**src/rtl/bf_sequencer.sv**
```systemverilog
// bf_sequencer: fetch/decode/execute sequencer for a Brainfuck program ROM.
// It drives a tape block (pointer counter and cell RAM) and moves bytes
// to and from the host over valid/ready handshakes.
//
// Ports:
//   clk, rst_n             clock, synchronous active-low reset
//   start                  pulse in IDLE to begin execution at pc=0
//   prog_addr / prog_data  program ROM address (registered) and opcode byte
//   ptr_c / ptr_dir        pointer step pulse, direction (0 = '>', 1 = '<')
//   cell_rd / cell_q       cell read request, current cell value
//   cell_we / cell_d       cell write strobe and data
//   out_valid/out_ready/out_data   output byte handshake ('.')
//   in_valid/in_ready/in_data      input byte handshake (',')
//   busy / halted / error  status; error is sticky until reset
module bf_sequencer #(
  parameter int PC_W    = 8,
  parameter int DEPTH_W = 4
) (
  input  logic            clk,
  input  logic            rst_n,
  input  logic            start,
  output logic [PC_W-1:0] prog_addr,
  input  logic [7:0]      prog_data,
  output logic            ptr_c,
  output logic            ptr_dir,
  output logic            cell_rd,
  input  logic [7:0]      cell_q,
  output logic            cell_we,
  output logic [7:0]      cell_d,
  output logic            out_valid,
  input  logic            out_ready,
  output logic [7:0]      out_data,
  input  logic            in_valid,
  output logic            in_ready,
  input  logic [7:0]      in_data,
  output logic            busy,
  output logic            halted,
  output logic            error
);

  typedef enum logic [3:0] {
    S_IDLE, S_FETCH, S_DECODE, S_READ, S_OUT_WAIT,
    S_IN_WAIT, S_SCAN_F, S_SCAN_B, S_HALT
  } state_t;

  localparam logic [7:0] OP_RIGHT = 8'h3E;
  localparam logic [7:0] OP_LEFT  = 8'h3C;
  localparam logic [7:0] OP_INC   = 8'h2B;
  localparam logic [7:0] OP_DEC   = 8'h2D;
  localparam logic [7:0] OP_OUT   = 8'h2E;
  localparam logic [7:0] OP_IN    = 8'h2C;
  localparam logic [7:0] OP_OPEN  = 8'h5B;
  localparam logic [7:0] OP_CLOSE = 8'h5D;
  localparam logic [7:0] OP_HALT  = 8'h00;

  localparam logic [PC_W-1:0]    PC_MAX    = '1;
  localparam logic [DEPTH_W-1:0] DEPTH_MAX = '1;
  localparam logic [DEPTH_W-1:0] DEPTH_ONE = DEPTH_W'(1);

  state_t             state;
  logic [PC_W-1:0]    pc;
  logic [DEPTH_W-1:0] depth;
  logic               scan_ph;
  logic [7:0]         op;

  logic               pc_last;
  logic [7:0]         nest_op;
  logic [7:0]         match_op;
  logic               scan_edge;

  function automatic logic [7:0] byte_inc(input logic [7:0] b);
    return b + 8'd1;
  endfunction

  function automatic logic [7:0] byte_dec(input logic [7:0] b);
    return b - 8'd1;
  endfunction

  assign pc_last = (pc == PC_MAX);
  assign busy    = (state != S_IDLE) && (state != S_HALT);
  assign halted  = (state == S_HALT);

  // Scan direction decides which bracket nests deeper, which one closes the
  // loop, and which end of program memory is out of bounds.
  always_comb begin
    nest_op   = OP_OPEN;
    match_op  = OP_CLOSE;
    scan_edge = (pc == PC_MAX);
    if (state == S_SCAN_B) begin
      nest_op   = OP_CLOSE;
      match_op  = OP_OPEN;
      scan_edge = (pc == '0);
    end
  end

  // Opcode held for the READ state; pure data, no reset needed.
  always_ff @(posedge clk) begin
    if (state == S_DECODE) op <= prog_data;
  end

  always_ff @(posedge clk) begin
    if (!rst_n) begin
      state     <= S_IDLE;
      pc        <= '0;
      depth     <= '0;
      scan_ph   <= 1'b0;
      prog_addr <= '0;
      ptr_c     <= 1'b0;
      ptr_dir   <= 1'b0;
      cell_rd   <= 1'b0;
      cell_we   <= 1'b0;
      cell_d    <= 8'h00;
      out_valid <= 1'b0;
      out_data  <= 8'h00;
      in_ready  <= 1'b0;
      error     <= 1'b0;
    end else begin
      ptr_c   <= 1'b0;
      cell_rd <= 1'b0;
      cell_we <= 1'b0;
      case (state)
        S_IDLE: begin
          if (start) begin
            pc    <= '0;
            depth <= '0;
            state <= S_FETCH;
          end
        end
        // fetch: present pc to program memory
        S_FETCH: begin
          prog_addr <= pc;
          state     <= S_DECODE;
        end
        // decode: opcode byte is valid now
        S_DECODE: begin
          case (prog_data)
            OP_RIGHT, OP_LEFT: begin
              ptr_c   <= 1'b1;
              ptr_dir <= (prog_data == OP_LEFT);
              if (pc_last) state <= S_HALT;
              else begin
                pc    <= pc + 1'b1;
                state <= S_FETCH;
              end
            end
            OP_INC, OP_DEC, OP_OUT, OP_OPEN, OP_CLOSE: begin
              cell_rd <= 1'b1;
              state   <= S_READ;
            end
            OP_IN: begin
              in_ready <= 1'b1;
              state    <= S_IN_WAIT;
            end
            OP_HALT: state <= S_HALT;
            default: begin
              if (pc_last) state <= S_HALT;
              else begin
                pc    <= pc + 1'b1;
                state <= S_FETCH;
              end
            end
          endcase
        end
        // read: cell value is valid, execute the cell opcode
        S_READ: begin
          if (op == OP_OUT) begin
            out_valid <= 1'b1;
            out_data  <= cell_q;
            state     <= S_OUT_WAIT;
          end else if (op == OP_OPEN && cell_q == 8'h00) begin
            depth <= DEPTH_ONE;
            if (pc_last) begin
              error <= 1'b1;
              state <= S_HALT;
            end else begin
              pc      <= pc + 1'b1;
              scan_ph <= 1'b0;
              state   <= S_SCAN_F;
            end
          end else if (op == OP_CLOSE && cell_q != 8'h00) begin
            depth <= DEPTH_ONE;
            if (pc == '0) begin
              error <= 1'b1;
              state <= S_HALT;
            end else begin
              pc      <= pc - 1'b1;
              scan_ph <= 1'b0;
              state   <= S_SCAN_B;
            end
          end else begin
            if (op == OP_INC || op == OP_DEC) begin
              cell_we <= 1'b1;
              cell_d  <= (op == OP_INC) ? byte_inc(cell_q) : byte_dec(cell_q);
            end
            if (pc_last) state <= S_HALT;
            else begin
              pc    <= pc + 1'b1;
              state <= S_FETCH;
            end
          end
        end
        S_OUT_WAIT: begin
          if (out_ready) begin
            out_valid <= 1'b0;
            if (pc_last) state <= S_HALT;
            else begin
              pc    <= pc + 1'b1;
              state <= S_FETCH;
            end
          end
        end
        S_IN_WAIT: begin
          if (in_valid) begin
            in_ready <= 1'b0;
            cell_we  <= 1'b1;
            cell_d   <= in_data;
            if (pc_last) state <= S_HALT;
            else begin
              pc    <= pc + 1'b1;
              state <= S_FETCH;
            end
          end
        end
        // scan: phase 0 addresses the byte, phase 1 compares it
        S_SCAN_F, S_SCAN_B: begin
          if (!scan_ph) begin
            prog_addr <= pc;
            scan_ph   <= 1'b1;
          end else begin
            scan_ph <= 1'b0;
            if (prog_data == nest_op && depth == DEPTH_MAX) begin
              error <= 1'b1;
              state <= S_HALT;
            end else if (prog_data == match_op && depth == DEPTH_ONE) begin
              depth <= '0;
              if (pc_last) state <= S_HALT;
              else begin
                pc    <= pc + 1'b1;
                state <= S_FETCH;
              end
            end else begin
              if (prog_data == nest_op) depth <= depth + 1'b1;
              else if (prog_data == match_op) depth <= depth - 1'b1;
              if (scan_edge) begin
                error <= 1'b1;
                state <= S_HALT;
              end else if (state == S_SCAN_F) pc <= pc + 1'b1;
              else pc <= pc - 1'b1;
            end
          end
        end
        S_HALT: state <= S_HALT;
        default: state <= S_IDLE;
      endcase
    end
  end

endmodule

```
**config.mk**
```make
export PLATFORM = asap7
export DESIGN_NAME = bf_sequencer
export DESIGN_NICKNAME = d
export VERILOG_FILES = /design/src/rtl/bf_sequencer.sv
export SDC_FILE = /design/constraint.sdc
export NUM_CORES = 1
export LEC_CHECK = 0
export BUFFER_PORTS_ARGS = -buffer_cell BUFx2_ASAP7_75t_R
export CORE_ASPECT_RATIO = 1.75
export CORE_UTILIZATION = 30
export CORNER = WC
export CTS_BUF_LIST = BUFx2_ASAP7_75t_R BUFx4_ASAP7_75t_R BUFx8_ASAP7_75t_R
export CTS_CLUSTER_DIAMETER = 15
export DETAILED_ROUTE_END_ITERATION = 12
export PLACE_DENSITY = 0.49
export SLEW_MARGIN = 20
export SYNTH_ARGS = -nofsm -noshare
export SYNTH_HDL_FRONTEND = slang
export SYNTH_SLANG_ARGS = --single-unit
```
**constraint.sdc**
```tcl
# times in ps, capacitances in fF
create_clock -name clk -period 1620 [get_ports clk]
set_clock_uncertainty 5 [all_clocks]
set_input_delay 81 -clock clk [delete_from_list [all_inputs] [get_ports clk]]
set_output_delay 81 -clock clk [all_outputs]
set_load 2 [all_outputs]
```
Word-level counts from Yosys, hierarchy flattened

Cells that the tools add are included.

Flip-flop bits (word level): 56
Output and inout port bits: 33

Add/sub/neg operators: 6
Equal/unequal tests: 51
Muxes and demuxes: 83
Reduce and logical (&&, ||, !) cells: 35

Operator list:

| kind                  | count |
|---|---|
| $mux W8               | 21 |
| $mux W4               | 22 |
| $eq A8 B6 Y1 const B  | 9 |
| $pmux W8 S6           | 1 |
| $eq A8 B7 Y1 const B  | 4 |
| $pmux W4 S8           | 1 |
| $pmux W8 S2           | 2 |
| $mux W1               | 27 |
| $logic_not A8 Y1      | 3 |
| $ne A2 B2 Y1 const B  | 12 |
| $ne A3 B3 Y1 const B  | 8 |
| $pmux W4 S3           | 2 |
| $add A8 B1 Y8 const B | 2 |
| $eq A4 B3 Y1 const B  | 4 |
| $eq A8 B8 Y1          | 2 |
| $ne A4 B4 Y1 const B  | 4 |
| $sub A8 B1 Y8 const B | 2 |
| $pmux W1 S2           | 5 |
| $reduce_and A10 Y1    | 1 |
| $reduce_and A5 Y1     | 2 |
| $reduce_bool A2 Y1    | 5 |
| $eq A4 B1 Y1 const B  | 2 |
| $eq A4 B2 Y1 const B  | 2 |
| $eq A4 B4 Y1 const B  | 2 |
| other kinds (20)      | 30 |

Depth between registers and ports, before layout

Gate-level depths: netlist of run 1.

Depth after elaboration: 9
Mapped depth: 13

Least setup slack after synthesis of run 1

Ideal clock, no wire load.

Path kind: register to register
From: reg op[5]
To: reg cell_d[6]
Arrival time: 616.5 ps
Data required time: 1606.5 ps
Path slack: 990.0 ps
Stages on the path, launching flop included: 14
Period minus slack after synthesis: 630.0 ps
Cell sequence: DFFHQNx1 INVx1 AND4x2 AND2x2 INVx1 FAx1 INVx1 OR4x2 OA21x2 OAI22x1 XNOR2x2 AO21x1 OA211x2 BUFx2

Longest elaborated chain between the ends: 7
Elaborated cells between the ends (all ways): 19
Classes of those cells: 9 x eq/ne; 6 x mux; 4 x reduce/logical

RTL lines:

| element                | RTL line | RTL |
|---|---|---|
| start, declared        | 64       | `logic [7:0] op;` |
| start signal, assigned | 98       | `if (state == S_DECODE) op <= prog_data;` |
| $eq A8 B6 Y1           | 191, 193 |  |
| $mux W8                | 193      | `cell_d <= (op == OP_INC) ? byte_inc(cell_q) : byte_dec(cell_q);` |
| $mux W8                | 191      | `if (op == OP_INC \|\| op == OP_DEC) begin` |
| $mux W8                | 180      | `end else if (op == OP_CLOSE && cell_q != 8'h00) begin` |
| $mux W8                | 170      | `end else if (op == OP_OPEN && cell_q == 8'h00) begin` |
| $mux W8                | 166      | `if (op == OP_OUT) begin` |
| $pmux W8 S2            | 121      | `case (state)` |
| end signal, assigned   | 193      |  |
| end signal, assigned   | 216      | `cell_d <= in_data;` |
| end, declared          | 29       | `output logic [7:0] cell_d,` |

Several ways; a longest one is shown, not always the timed one. The select of a mux whose other input is x is not followed.
A chain may end at the register's enable or synchronous reset.

Worst setup path after layout of run 1

From: reg state[1]
To: reg pc[3]

Longest elaborated chain between the ends: 8
Elaborated cells between the ends (all ways): 32
Classes of those cells: 17 x eq/ne; 9 x mux; 6 x reduce/logical

RTL lines:

| element                | RTL line | RTL |
|---|---|---|
| start, declared        | 60       | `state_t state;` |
| start signal, assigned | 103      | `state <= S_IDLE;` |
| start signal, assigned | 126      | `state <= S_FETCH;` |
| start signal, assigned | 132      | `state <= S_DECODE;` |
| $eq A4 B3 Y1           | 89, 121  |  |
| $mux W3                | 89       | `if (state == S_SCAN_B) begin` |
| $eq A8 B8 Y1           | 234      | `end else if (prog_data == match_op && depth == DEPTH_ONE) begin` |
| $logic_and A1 B1 Y1    | 234      |  |
| $mux W8                | 234      |  |
| $mux W8                | 231      | `if (prog_data == nest_op && depth == DEPTH_MAX) begin` |
| $mux W8                | 226      | `if (!scan_ph) begin` |
| $pmux W8 S6            | 121      |  |
| end signal, assigned   | 238      | `pc <= pc + 1'b1;` |
| end signal, assigned   | 247      | `end else if (state == S_SCAN_F) pc <= pc + 1'b1;` |
| end signal, assigned   | 248      | `else pc <= pc - 1'b1;` |
| end, declared          | 61       | `logic [PC_W-1:0] pc;` |

Several ways; a longest one is shown, not always the timed one. The select of a mux whose other input is x is not followed.

==> flow_results.org, run 1 <==
** Detailed routing
- Final routed wirelength across all metal layers :: 1530 um
- For this run, design rule violations remaining after detail routing come to 0.
- The detail route stage leaves a number of antenna-violating nets equal to 0.
- 1st-pass router iterations :: 4
- Routed wire length per instance :: 2.22 um
- The first routing iteration left 68 violations.
- Vias :: 4672
- Routed via count divided by cell count :: 6.77

** Logic synthesis
- The synthesized netlist contains 45 unique library cells.
- By area, the combinational part of the netlist is dominated by compound AO/OA/AOI/OAI gates.
- YS warnings :: 1
- The synthesized design spends more area on one cell type than any other, namely DFFHQNx1_ASAP7_75t_R.
- Fraction of synthesized cell area taken by the top area cell type :: 0.258
- Net count of the mapped netlist :: 572
- Prevailing post-synth register cell :: DFFHQNx1_ASAP7_75t_R
- Top cells by area, synth :: DFFHQNx1_ASAP7_75t_R (26%), OA211x2_ASAP7_75t_R (6.6%), AO21x1_ASAP7_75t_R (5.8%), BUFx2_ASAP7_75t_R (5.8%), NAND2x1_ASAP7_75t_R (5.5%)
- Avg Inst Size Synth :: 0.117 um2
- For this run, the register share of the synthesized area comes to 0.258.
- Async SR Flop Fraction :: 0
- The compound-gate portion of the synthesized area came to 0.297.
- The commonest cells after synthesis are INVx1_ASAP7_75t_R (78), DFFHQNx1_ASAP7_75t_R (56), BUFx2_ASAP7_75t_R (50), AO21x1_ASAP7_75t_R (42), NAND2x1_ASAP7_75t_R (40).
- Synthesis inferred 56 register bits.
- Summing every instance area after synthesis gives 63.2 um2.
- In the post-synthesis netlist, the cell with the most instances is INVx1_ASAP7_75t_R.
- Simple-gate portion of the synthesized area :: 0.261
- Of the total synthesized cell area, the portion taken by full adders, half adders and majority gates is 0.00323.
- Of the total synthesized cell area, the portion taken by XOR and XNOR cells is 0.0380.
- Synthesis produced between 500 and 600 cells.

** Clock tree
- At the later pin of the worst-skew pair, clock insertion delay measures 89 ps.
- Cell at the root of the clock tree :: BUFx4_ASAP7_75t_R
- Number of hold buffers added after cts :: 0
- Number of H-tree levels :: 2
- Clock-pin slew was measured on the worst setup and hold paths at 48 ps.
- Clock Tree Buf Depth :: 2
- Inserted Clock Buffers :: 5
- In this run, post-CTS repair resized a total of 0 instances.
- Sink count of the clock tree :: 56
- TritonCTS built the clock tree.
- Post-CTS timing repair inserted 0 buffers for setup.

** Setup path
- STA classifies the critical path startpoint as a flip-flop.
- The critical path is of the reg -> reg type.
- For this run, the slowest stage of the critical path takes 147 ps.
- Register-to-register path setup slack :: 960 ps
- STA puts the critical path data arrival time at roughly 740 ps.
- Worst-path cell chain :: OR2x4, NOR2x1, BUFx4f, OA31x2, AO221x1, OR4x1, AO21x2, OA211x2
- STA puts the critical path data required time at around 1700 ps.
- STA classifies the critical path endpoint as a flip-flop.
- Maximum fanout count along the critical path :: 13
- Among all stages on the critical path, the largest delay is contributed by DFFHQNx1_ASAP7_75t_R.

** STA
- The number of hold-slack violations in the final timing report came to 0.
- Across all setup checks in the final design, the least slack found is 960 ps.
- Number of max-slew violations in the final report :: 0
- Of the available clock period, the critical path in the final layout requires 0.407.
- Max Fclk :: 1.52 GHz
- Worst slew pin tran :: around 190 ps
- Unrepaired setup endpoints after global routing :: no
- Minimum period implied by the final worst setup slack :: 660 ps
- Worst slew margin :: 0.404
- Total negative slack :: 0 ps
- Final count of negative-setup-slack endpoints :: 0

** Placed design
- Prior to clock tree synthesis, the placed netlist has a worst setup slack of 918 ps.
- The wire-length estimate of the detail-placed layout is 1230 um.
- Input and output buffers added on the ports amount to just over 60.
- Global placer's final weighted congestion :: 0.575

** Power and ir drop
- Leakage power :: 816 nW
- Across the VDD grid, the largest voltage drop is 0.798 mV.
- Power density over cell area :: 2320 mW/mm2

** Floorplan
- The die is 21.2 um tall.
- Initial Utilization :: 0.307
- During I/O placement, the number of pins put on the boundary was 62.
- Cell Rows :: 70
- The floorplan step defined a die boundary enclosing 275 um2.
- The core region is 206 um2.
- In this run the horizontal extent of the chip is 13.0 um.

** Global route
- Via count of the first global-routing pass :: roughly 4500
- Entering global routing, the biggest net connects 39 pins.
- The first global-routing pass estimated 2340 um of wire.
- Total global routing track utilization :: 0.0669
- Summed over all layers, the global routing overflow is 0.

** Final layout
- Number of nets in the layout :: 579
- Count of inserted antenna diode cells :: 0
- Fill count :: just over 1000
- Of the cells placed in the final design, the portion with a size suffix greater than 1 is 0.382.
- For this run, the share of the core covered by cells in the final layout is 0.326.
- From synthesis to final layout, the design area changed by 6.18%.

** Run status
- Outcome :: completed

** Worst hold path
- In this run the worst hold path is classified as in -> reg.

** Flow run
- Number of max-cap violations :: 0
## flip-flops by register name, summed over array words and instances, names as in the netlist, 4 cells and up
signal and cells:
cell_d 8, op 8, out_data 8, pc 8, prog_addr 8, depth 4
state 4
## report_power, final
part           internal (W)  switching, W
combinational     0.0000397     0.0000416
clock            0.00000522     0.0000102
sequential        0.0000477     0.0000106
total             0.0000925     0.0000624
## logic make-up after synthesis
| group | after synthesis |
|---|---|
| simple gates | 174 |
| compound gates | 155 |
| buf+inv | 141 |
| flops | 56 |
| xor+xnor | 15 |
| fa+ha+maj | 1 |
## cells in the final DEF (no fill, tap or decap), types with 8 or more instances in the layout
master and instances:
INVx1_ASAP7_75t_R 78, BUFx2_ASAP7_75t_R 62, DFFHQNx1_ASAP7_75t_R 56, AO21x1_ASAP7_75t_R 42, NAND2x1_ASAP7_75t_R 40, OA211x2_ASAP7_75t_R 36
AND3x1_ASAP7_75t_R 23, AND2x2_ASAP7_75t_R 22, OA21x2_ASAP7_75t_R 20, NOR2x1_ASAP7_75t_R 16, XNOR2x2_ASAP7_75t_R 14, OR3x1_ASAP7_75t_R 13
OR4x1_ASAP7_75t_R 11, OR2x2_ASAP7_75t_R 11, AOI21x1_ASAP7_75t_R 10, AND4x1_ASAP7_75t_R 10, AND4x2_ASAP7_75t_R 8, OA31x2_ASAP7_75t_R 8
## routing by layer
metal / global-route usage / routed length [um]
M2: 0.118 / 505
M3: 0.165 / 901
M4: 0.0139 / 74
M5: 0.0208 / 49
M6: 0 / 0
M7: 0 / 0
## through the flow
step | cell area [um2] | instances | power (W) | hold WS (ps)
floorplan | 63.2 | 542 | 0.000137 | 77.5
global placement | 66.2 | 680 | 0.000141 | 85.0
detailed placement | 66.2 | 680 | 0.000142 | 85.4
CTS | 66.9 | 688 | 0.000157 | 25.7
global route | 67.1 | 690 | 0.000162 | 24.2
finish | 67.1 | 690 | 0.000156 | 27.9
## worst paths after layout
path / startpoint / end / depth (start not counted)
worst max-delay path: state[1] / pc[3] / 8
worst min-delay path: out_ready / out_valid / 3
worst max register to register: state[1] / pc[3] / 8
worst min register to register: cell_d[0] / cell_d[0] / 1
## critical path, delay by kind of cell (launching register included)
kind / cells / cell delay [ps]
AND/OR/NAND/NOR: 3 / 227
AO/OA/AOI/OAI: 4 / 224
flip-flops: 1 / 147
buffers and inverters: 1 / 49
## area by class of cell
type                       count  area (um2)  share of cell area
clock buffer                   6       0.583             0.00869
sequential                    56        16.3               0.243
clock inverter                 2       0.131             0.00195
timing repair buffer          63        4.68              0.0697
multi-input combinational    345        37.9               0.565
inverter                      78        3.41              0.0508
tap                          140        4.08              0.0608
Power figures use the tool's default switching activity.
==> inputs of run 2 (changes only) <==
- ABC_AREA: default -> 1
- PLACE_DENSITY: 0.49 -> 0.48
- clock period: 1620 -> 610 ps (I/O delays scaled with it)
==> run 2 against run 1 <==
Net effect: register-to-register slack lost 920 ps; design area is 21% higher; routed wire length up 8.6%; critical path type unchanged; critical endpoint is now pc[1]; largest power group unchanged.
==> flow_results.org, run 2 <==
** Run status
- The flow ran to the end, and the final reports show no timing, DRC or antenna violations.

** STA
- Period utilisation layout :: 0.929
- Worst slew pin tran :: ~210 ps
- Max Fclk :: ~1.8 GHz
- Final count of negative-setup-slack endpoints :: 0
- Total negative slack :: 0 ps
- The worst pin sits at a relative slew slack of 0.334.
- Number of max-slew violations in the final report :: 0
- The number of hold-slack violations in the final timing report was 0.
- The worst path needs 567 ps of the cycle, external delays included.
- Unrepaired setup endpoints after global routing :: no

** Setup path
- STA puts the critical path data arrival time at ~630 ps.
- The startpoint identified for the worst register-to-register timing path is state[1].
- The worst register-to-register path has a setup slack of 43 ps.
- The largest individual stage delay along the critical path comes from the cell DFFHQNx1_ASAP7_75t_R.
- STA classifies the critical path endpoint as a flip-flop.
- The worst register-to-register path ends at pc[1].
- Startpoint type of the worst setup path :: flip-flop
- In this design, the stage delay of the slowest critical-path cell is 135 ps.
- Cells on worst reg2reg path :: 11
- The most numerous cell type found on the critical path is NOR2x2_ASAP7_75t_R.
- For the worst setup path, the data required time is a little under 700 ps.
- The signal on the critical path passes through NOR2x2, INVx4, NOR2x2, INVx5, AOI21x1, NAND3x2, NAND3x2, NOR3x2, INVx8, NOR2x2, NOR2x2.
- Crit Path Category :: reg -> reg
- Along the worst path, the maximum fanout reaches 9.

** Logic synthesis
- After technology mapping, the gate count stands at 622.
- Net count of the mapped netlist :: 652
- Fraction of synthesized cell area taken by the top area cell type :: 0.230
- Async SR Flop Fraction :: 0
- Synthesis-stage register bit count :: 56
- Library cells used by synthesis :: 36
- The most used flip-flop cell after synthesis is DFFHQNx1_ASAP7_75t_R.
- In the synthesized netlist, the cells that appear most often are INVx1_ASAP7_75t_R (93), NAND2x1_ASAP7_75t_R (85), NOR2x1_ASAP7_75t_R (64), DFFHQNx1_ASAP7_75t_R (56).
- For this run, the register share of the synthesized area comes to 0.230.
- A synthesized cell averages 0.114 um2.
- Of all cell types, the one taking the most synthesized area is DFFHQNx1_ASAP7_75t_R.
- Yosys attributes the largest share of cell area to DFFHQNx1_ASAP7_75t_R (23%), NAND2x1_ASAP7_75t_R (10%), NOR2x1_ASAP7_75t_R (7.9%), OAI21x1_ASAP7_75t_R (6.4%), AOI21x1_ASAP7_75t_R (5.9%).
- Most frequently used cell type in the post-synthesis netlist :: INVx1_ASAP7_75t_R
- The mapped netlist covers 70.9 um2.
- YS warnings :: 1

** Detailed routing
- 1st-pass router iterations :: 4
- Iteration-0 DRC Markers :: 82
- Final ANT Viol Nets :: 0
- For this block, the routed nets add up to between 1500 and 2000 um of wire.
- The routed layout has 5015 vias.
- Dividing the detail-routed wire length by the instance count gives 1.94 um.
- Remaining DRCs :: 0
- In the routed layout, each cell is associated on average with a via count of 5.84.

** Flow run
- The tool flagged a number of max-cap violations equal to 0.

** Clock tree
- No sink is reached through more buffers than the 2 on the longest clock path.
- The number of setup buffers added after CTS is 0.
- TritonCTS built the clock tree.
- After clock tree synthesis, the flow added hold-fix buffers numbering 33.
- Clock-pin slew was measured on the worst setup and hold paths at 56 ps.
- Counting every sink on the clock net gives 56.
- The later pin in the worst-skew pair is clocked with a latency of roughly 94 ps.
- Inserted Clock Buffers :: 5
- Cts repair resizes :: 0
- CTS built an H-tree with a depth of 2.
- The tree is rooted in a BUFx4_ASAP7_75t_R.

** Final layout
- Post-layout util :: 0.348
- In the final layout, the share of cells above drive strength 1 is 0.342.
- Number of nets in the layout :: about 740
- Area growth from synthesis to layout :: 15.0%
- Most frequent cells in the layout :: BUFx2_ASAP7_75t_R (111), INVx1_ASAP7_75t_R (93), NAND2x1_ASAP7_75t_R (85), NOR2x1_ASAP7_75t_R (64), DFFHQNx1_ASAP7_75t_R (56)
- The repair_antennas step left the layout with diodes totalling 0.
- Commonest non-fill, non-tap cell in the layout :: BUFx2_ASAP7_75t_R
- Non-filler cells, final :: approximately 860

** Global route
- Via count of the first global-routing pass :: 5216
- Congestion Overflow GR :: 0
- The first global-routing pass estimated 2620 um of wire.
- Total global routing track utilization :: 0.0702
- Entering global routing, the biggest net connects 29 pins.

** Worst hold path
- End point of the worst hold path :: out_data[1]
- Along the worst hold path, the cell count comes to 3.
- The min-delay analysis places its worst path in the category in -> reg.
- The startpoint identified for the worst hold timing path is cell_q[1].

** Placed design
- Detailed placement ended at an HPWL of around 1400 um.
- Global placer's final weighted congestion :: 0.539
- Number of port buffers :: 61
- Placed Instances :: 815

** Floorplan
- In this run the core area contains 75 standard-cell rows.
- Die height :: between 20 and 25 um
- For this configuration, the core starts out at a cell density of 0.303.
- The core region is 234 um2.
- In this run the count of I/O pins placed on the die edge is 62.
- Die X :: 13.6 um
- The floorplan step defined a die boundary enclosing just over 300 um2.

** Power and ir drop
- The analysis attributes to cell leakage a power of between 900 and 1000 nW.
- Across the VDD grid, the largest voltage drop is about 1.4 mV.
- Power density over cell area :: 5360 mW/mm2
## run 2: critical path, delay by kind of cell, from the launching register on
family,cells,cell delay (ps)
flip-flops,1,135
AND/OR/NAND/NOR,7,255
AO/OA/AOI/OAI,1,60
buffers and inverters,3,86
## run 2: layout make-up
| type | count | area [um2] |
|---|---|---|
| Fill cell | 1187 | 152 |
| Multi-Input combinational cell | 431 | 46.9 |
| Sequential cell | 56 | 16.3 |
| Timing Repair Buffer | 112 | 8.18 |
| Inverter | 101 | 4.71 |
| Tap cell | 150 | 4.37 |
| Clock buffer | 5 | 0.510 |
| Clock inverter | 3 | 0.496 |
## run 2: worst max-delay path by stage
stage                     startpoint  endpoint  slack, ps  cells after the start
after global placement      state[1]     pc[1]         56                     11
after detailed placement    state[1]     pc[3]         44                     11
after global routing        state[1]     pc[1]         15                     11
after CTS                   state[1]     pc[1]         40                     11
final                       state[1]     pc[1]         43                     11
after floorplan             state[2]     pc[4]        103                     12
## run 2: report_power, final
group | switching, W | leakage [nW] | total, W | internal, W
sequential | 0.0000157 | 148 | 0.000134 | 0.000118
clock | 0.0000325 | 13.9 | 0.0000471 | 0.0000146
combinational | 0.000154 | 808 | 0.000256 | 0.000102
## run 2: per-layer routing
metal	GRT usage	routed length, um
M5	0.0209	50
M4	0.0162	59
M7	0	0
M6	0	0
M3	0.183	1050
M2	0.111	504
## run 2: logic make-up after synthesis
logic type,count (synthesis),share of synthesized area
AO/OA/AOI/OAI,159,0.246
XOR/XNOR,21,0.0475
adder cells (fa/ha/maj),1,0.00288
buffers and inverters,135,0.108
flip-flops,56,0.230
AND/OR/NAND/NOR,250,0.365
## run 2: through the flow
step / hold WS, ps / instance area, um2 / power (W) / setup slack (ps)
after floorplan: 38.2 / 70.9 / 0.000362 / 103
after CTS: 1.08 / 81.4 / 0.000442 / 39.7
after global routing: 2.52 / 81.5 / 0.000457 / 14.8
after detailed placement: 68.0 / 78.0 / 0.000393 / 44.4
final: 8.35 / 81.5 / 0.000437 / 43.3
after global placement: 68.1 / 78.0 / 0.000392 / 55.6
==> inputs of run 3 (changes only) <==
- PLACE_DENSITY: 0.48 -> 0.47
==> run 3 against run 2 <==
Net effect: die area did not move; routed wire length rose by 0.12%; register-to-register slack lost 5 ps; combinational power barely moved; critical path depth did not move; sequential share of layout area about the same; sequential power hardly changed; global-route usage about the same; via count increased by 0.58%; hold slack got worse by 1.7 ps; cell count up 0.12%; clock power about the same; critical endpoint unchanged.
==> flow_results.org, run 3 (same netlist as run 2, synthesis figures left out) <==
** STA
- Worst slew margin :: 0.295
- After layout, the minimum clock period comes to 572 ps.
- Setup total negative slack on the finished layout was measured at 0 ps.
- Max Fclk :: ~1.7 GHz
- Setup violations remaining at the end of the flow were counted as 0.
- After layout, the worst setup slack is 38.0 ps.
- For the pin with the worst max-slew slack, the measured transition is 226 ps.
- Dividing the final minimum period by the clock period gives 0.938.
- The number of hold-slack violations in the final timing report is 0.
- Number of max-slew violations in the final report :: 0
- Setup repair after global routing left no endpoint under its margin.

** Setup path
- The critical path goes through NOR2x2, INVx4, NOR2x2, INVx5, AOI21x1, NAND3x2, NAND3x2, NOR3x2, INVx8, NOR2x2, NOR2x2.
- Critical Path Most Common Cell :: NOR2x2_ASAP7_75t_R
- The critical path contains buffers and inverters numbering 3 combined.
- The worst register-to-register path begins at state[1].
- WP data arrival :: 640 ps
- Measured in cells, the most critical reg-to-reg path has a length of 11.
- Nature of the critical path endpoint :: flip-flop
- The most critical setup path has its endpoint at pc[1].
- The largest individual stage delay along the critical path comes from the cell DFFHQNx1_ASAP7_75t_R.
- The cell family contributing the most delay on the critical path is simple AND/OR/NAND/NOR gates.
- Largest stage delay on the critical path :: 136 ps
- The worst register-to-register path ends at pc[1].
- For the worst setup path, the data required time is 678 ps.
- STA classifies the critical path startpoint as a flip-flop.
- Crit Path Category :: reg -> reg
- The critical path starts at state[1].
- In this run the worst path has a maximum fanout of 9.
- Setup slack on the worst reg-to-reg path comes out at approximately 38 ps.
- The critical path runs through a total of 11 cells.

** Detailed routing
- Iteration-0 DRC Markers :: 71
- Using the TritonRoute via totals, the vias-per-cell ratio works out to 5.87.
- Routed wire length per instance :: 1.94 um
- Remaining DRCs :: 0
- 1st-pass router iterations :: 2
- In this run the remaining antenna-violating nets after routing total 0.
- Summed over all layers, the routed wires come to 1670 um.
- Vias :: roughly 5000

** Floorplan
- The initial utilization of the core area, before any placement, comes to 0.303.
- Total die area :: 304 um2
- The die is approximately 14 um wide.
- Cell Rows :: between 70 and 80
- Pin placement for this block handled 62 I/O pins.
- Area of the core region :: 234 um2
- The floorplan step set the die height to 22.3 um.

** Flow run
- Number of max-cap violations :: 0

** Clock tree
- The tree is rooted in a BUFx4_ASAP7_75t_R.
- Buffers added to address setup during post-CTS repair amount to 0.
- TritonCTS built the clock tree.
- After clock tree synthesis, the clock-pin slew on the worst setup and hold paths is 57 ps.
- Cts repair resizes :: 0
- The clock tree synthesis step divided the H-tree into 2 levels.
- The clock passes through at most 2 buffers.
- Inserted Clock Buffers :: 5
- Hold repair after CTS inserted 33 buffers.
- The clock drives 56 sinks.
- Insertion delay of the later-clocked pin in the worst-skew pair :: 94 ps

** Global route
- The first global-routing pass estimated 2620 um of wire.
- The total overflow left after global routing is 0.
- Total global routing track utilization :: 0.0698
- Via count of the first global-routing pass :: 5173
- Largest net degree at the start of global routing :: 29

** Final layout
- In the layout the commonest cells are BUFx2_ASAP7_75t_R (113), INVx1_ASAP7_75t_R (93), NAND2x1_ASAP7_75t_R (85), NOR2x1_ASAP7_75t_R (64), DFFHQNx1_ASAP7_75t_R (56).
- Fill count :: 1197
- Fraction of final layout cells with drive strength greater than 1 :: 0.343
- Once layout is complete, the utilization of the core stands at 0.349.
- Count of inserted antenna diode cells :: 0
- Commonest non-fill, non-tap cell in the layout :: BUFx2_ASAP7_75t_R
- Non-filler cells, final :: 859
- Number of nets in the layout :: 738
- Area growth from synthesis to layout :: 15.1%

** Placed design
- Once placement completed, the tool counted placed cells totaling 816.
- Prior to clock tree synthesis, the placed netlist has a worst setup slack of 46.5 ps.
- The congestion estimate from routability-driven global placement came to 0.526.
- In this run the tool buffered the top-level ports with 61 buffer cells.
- Half-perimeter wire length after placement :: 1400 um

** Worst hold path
- The path class of the tightest hold or removal check is in -> reg.

** Power and ir drop
- Overall power :: 0.000438 W
- VDD sags by at most ~1.3 mV.
- For this design the ratio of total power to cell area is 5360 mW/mm2.
- Leakage power :: 969 nW

** Run status
- The run finished with clean final reports.
[run 3: cell count changes in the layout (fill, tap and decap cells not counted), sizes merged]
| cell | before | now |
|---|---|---|
| BUF | 117 | 118 |
[run 3: tightest hold or removal path, cell delays in order]
cell,delay [ps]
BUFx2_ASAP7_75t_R,24
BUFx2_ASAP7_75t_R,27
NAND2x1_ASAP7_75t_R,16
OA21x2_ASAP7_75t_R,28
AOI21x1_ASAP7_75t_R,12
[run 3: area by class of cell]
type	instances	area, um2	area share
multi-input combinational	431	46.9	0.575
sequential	56	16.3	0.200
timing repair buffer	113	8.24	0.101
inverter	101	4.71	0.0577
tap	150	4.37	0.0536
clock inverter	3	0.525	0.00643
clock buffer	5	0.510	0.00625
[run 3: layer usage]
metal  global-route usage  routed length [um]
M2                  0.115                 509
M3                  0.179                1050
M4                 0.0149                  61
M5                 0.0204                  43
M6                      0                   0
M7                      0                   0
[run 3: per-stage QoR]
stage                     cell area (um2)  hold slack, ps
final                                81.6            6.61
after CTS                            81.5            2.68
after floorplan                      70.9            38.2
after global placement               78.0            69.1
after global routing                 81.6            1.21
after detailed placement             78.0            69.1
[run 3: worst min path at each step]
| stage | from | to | slack [ps] | depth (start not counted) |
|---|---|---|---|---|
| floorplan | prog_data[3] | op[3] | 38 | 1 |
| global placement | in_data[5] | cell_d[5] | 69 | 3 |
| detailed placement | in_data[5] | cell_d[5] | 69 | 3 |
| CTS | cell_q[5] | out_data[5] | 3 | 3 |
| global route | cell_q[6] | out_data[6] | 1 | 3 |
| finish | in_data[1] | cell_d[1] | 7 | 5 |
[run 3: power breakdown]
part,internal [W],switching [W]
Combinational,0.000102,0.000153
Clock,0.0000146,0.0000328
Sequential,0.000118,0.0000161
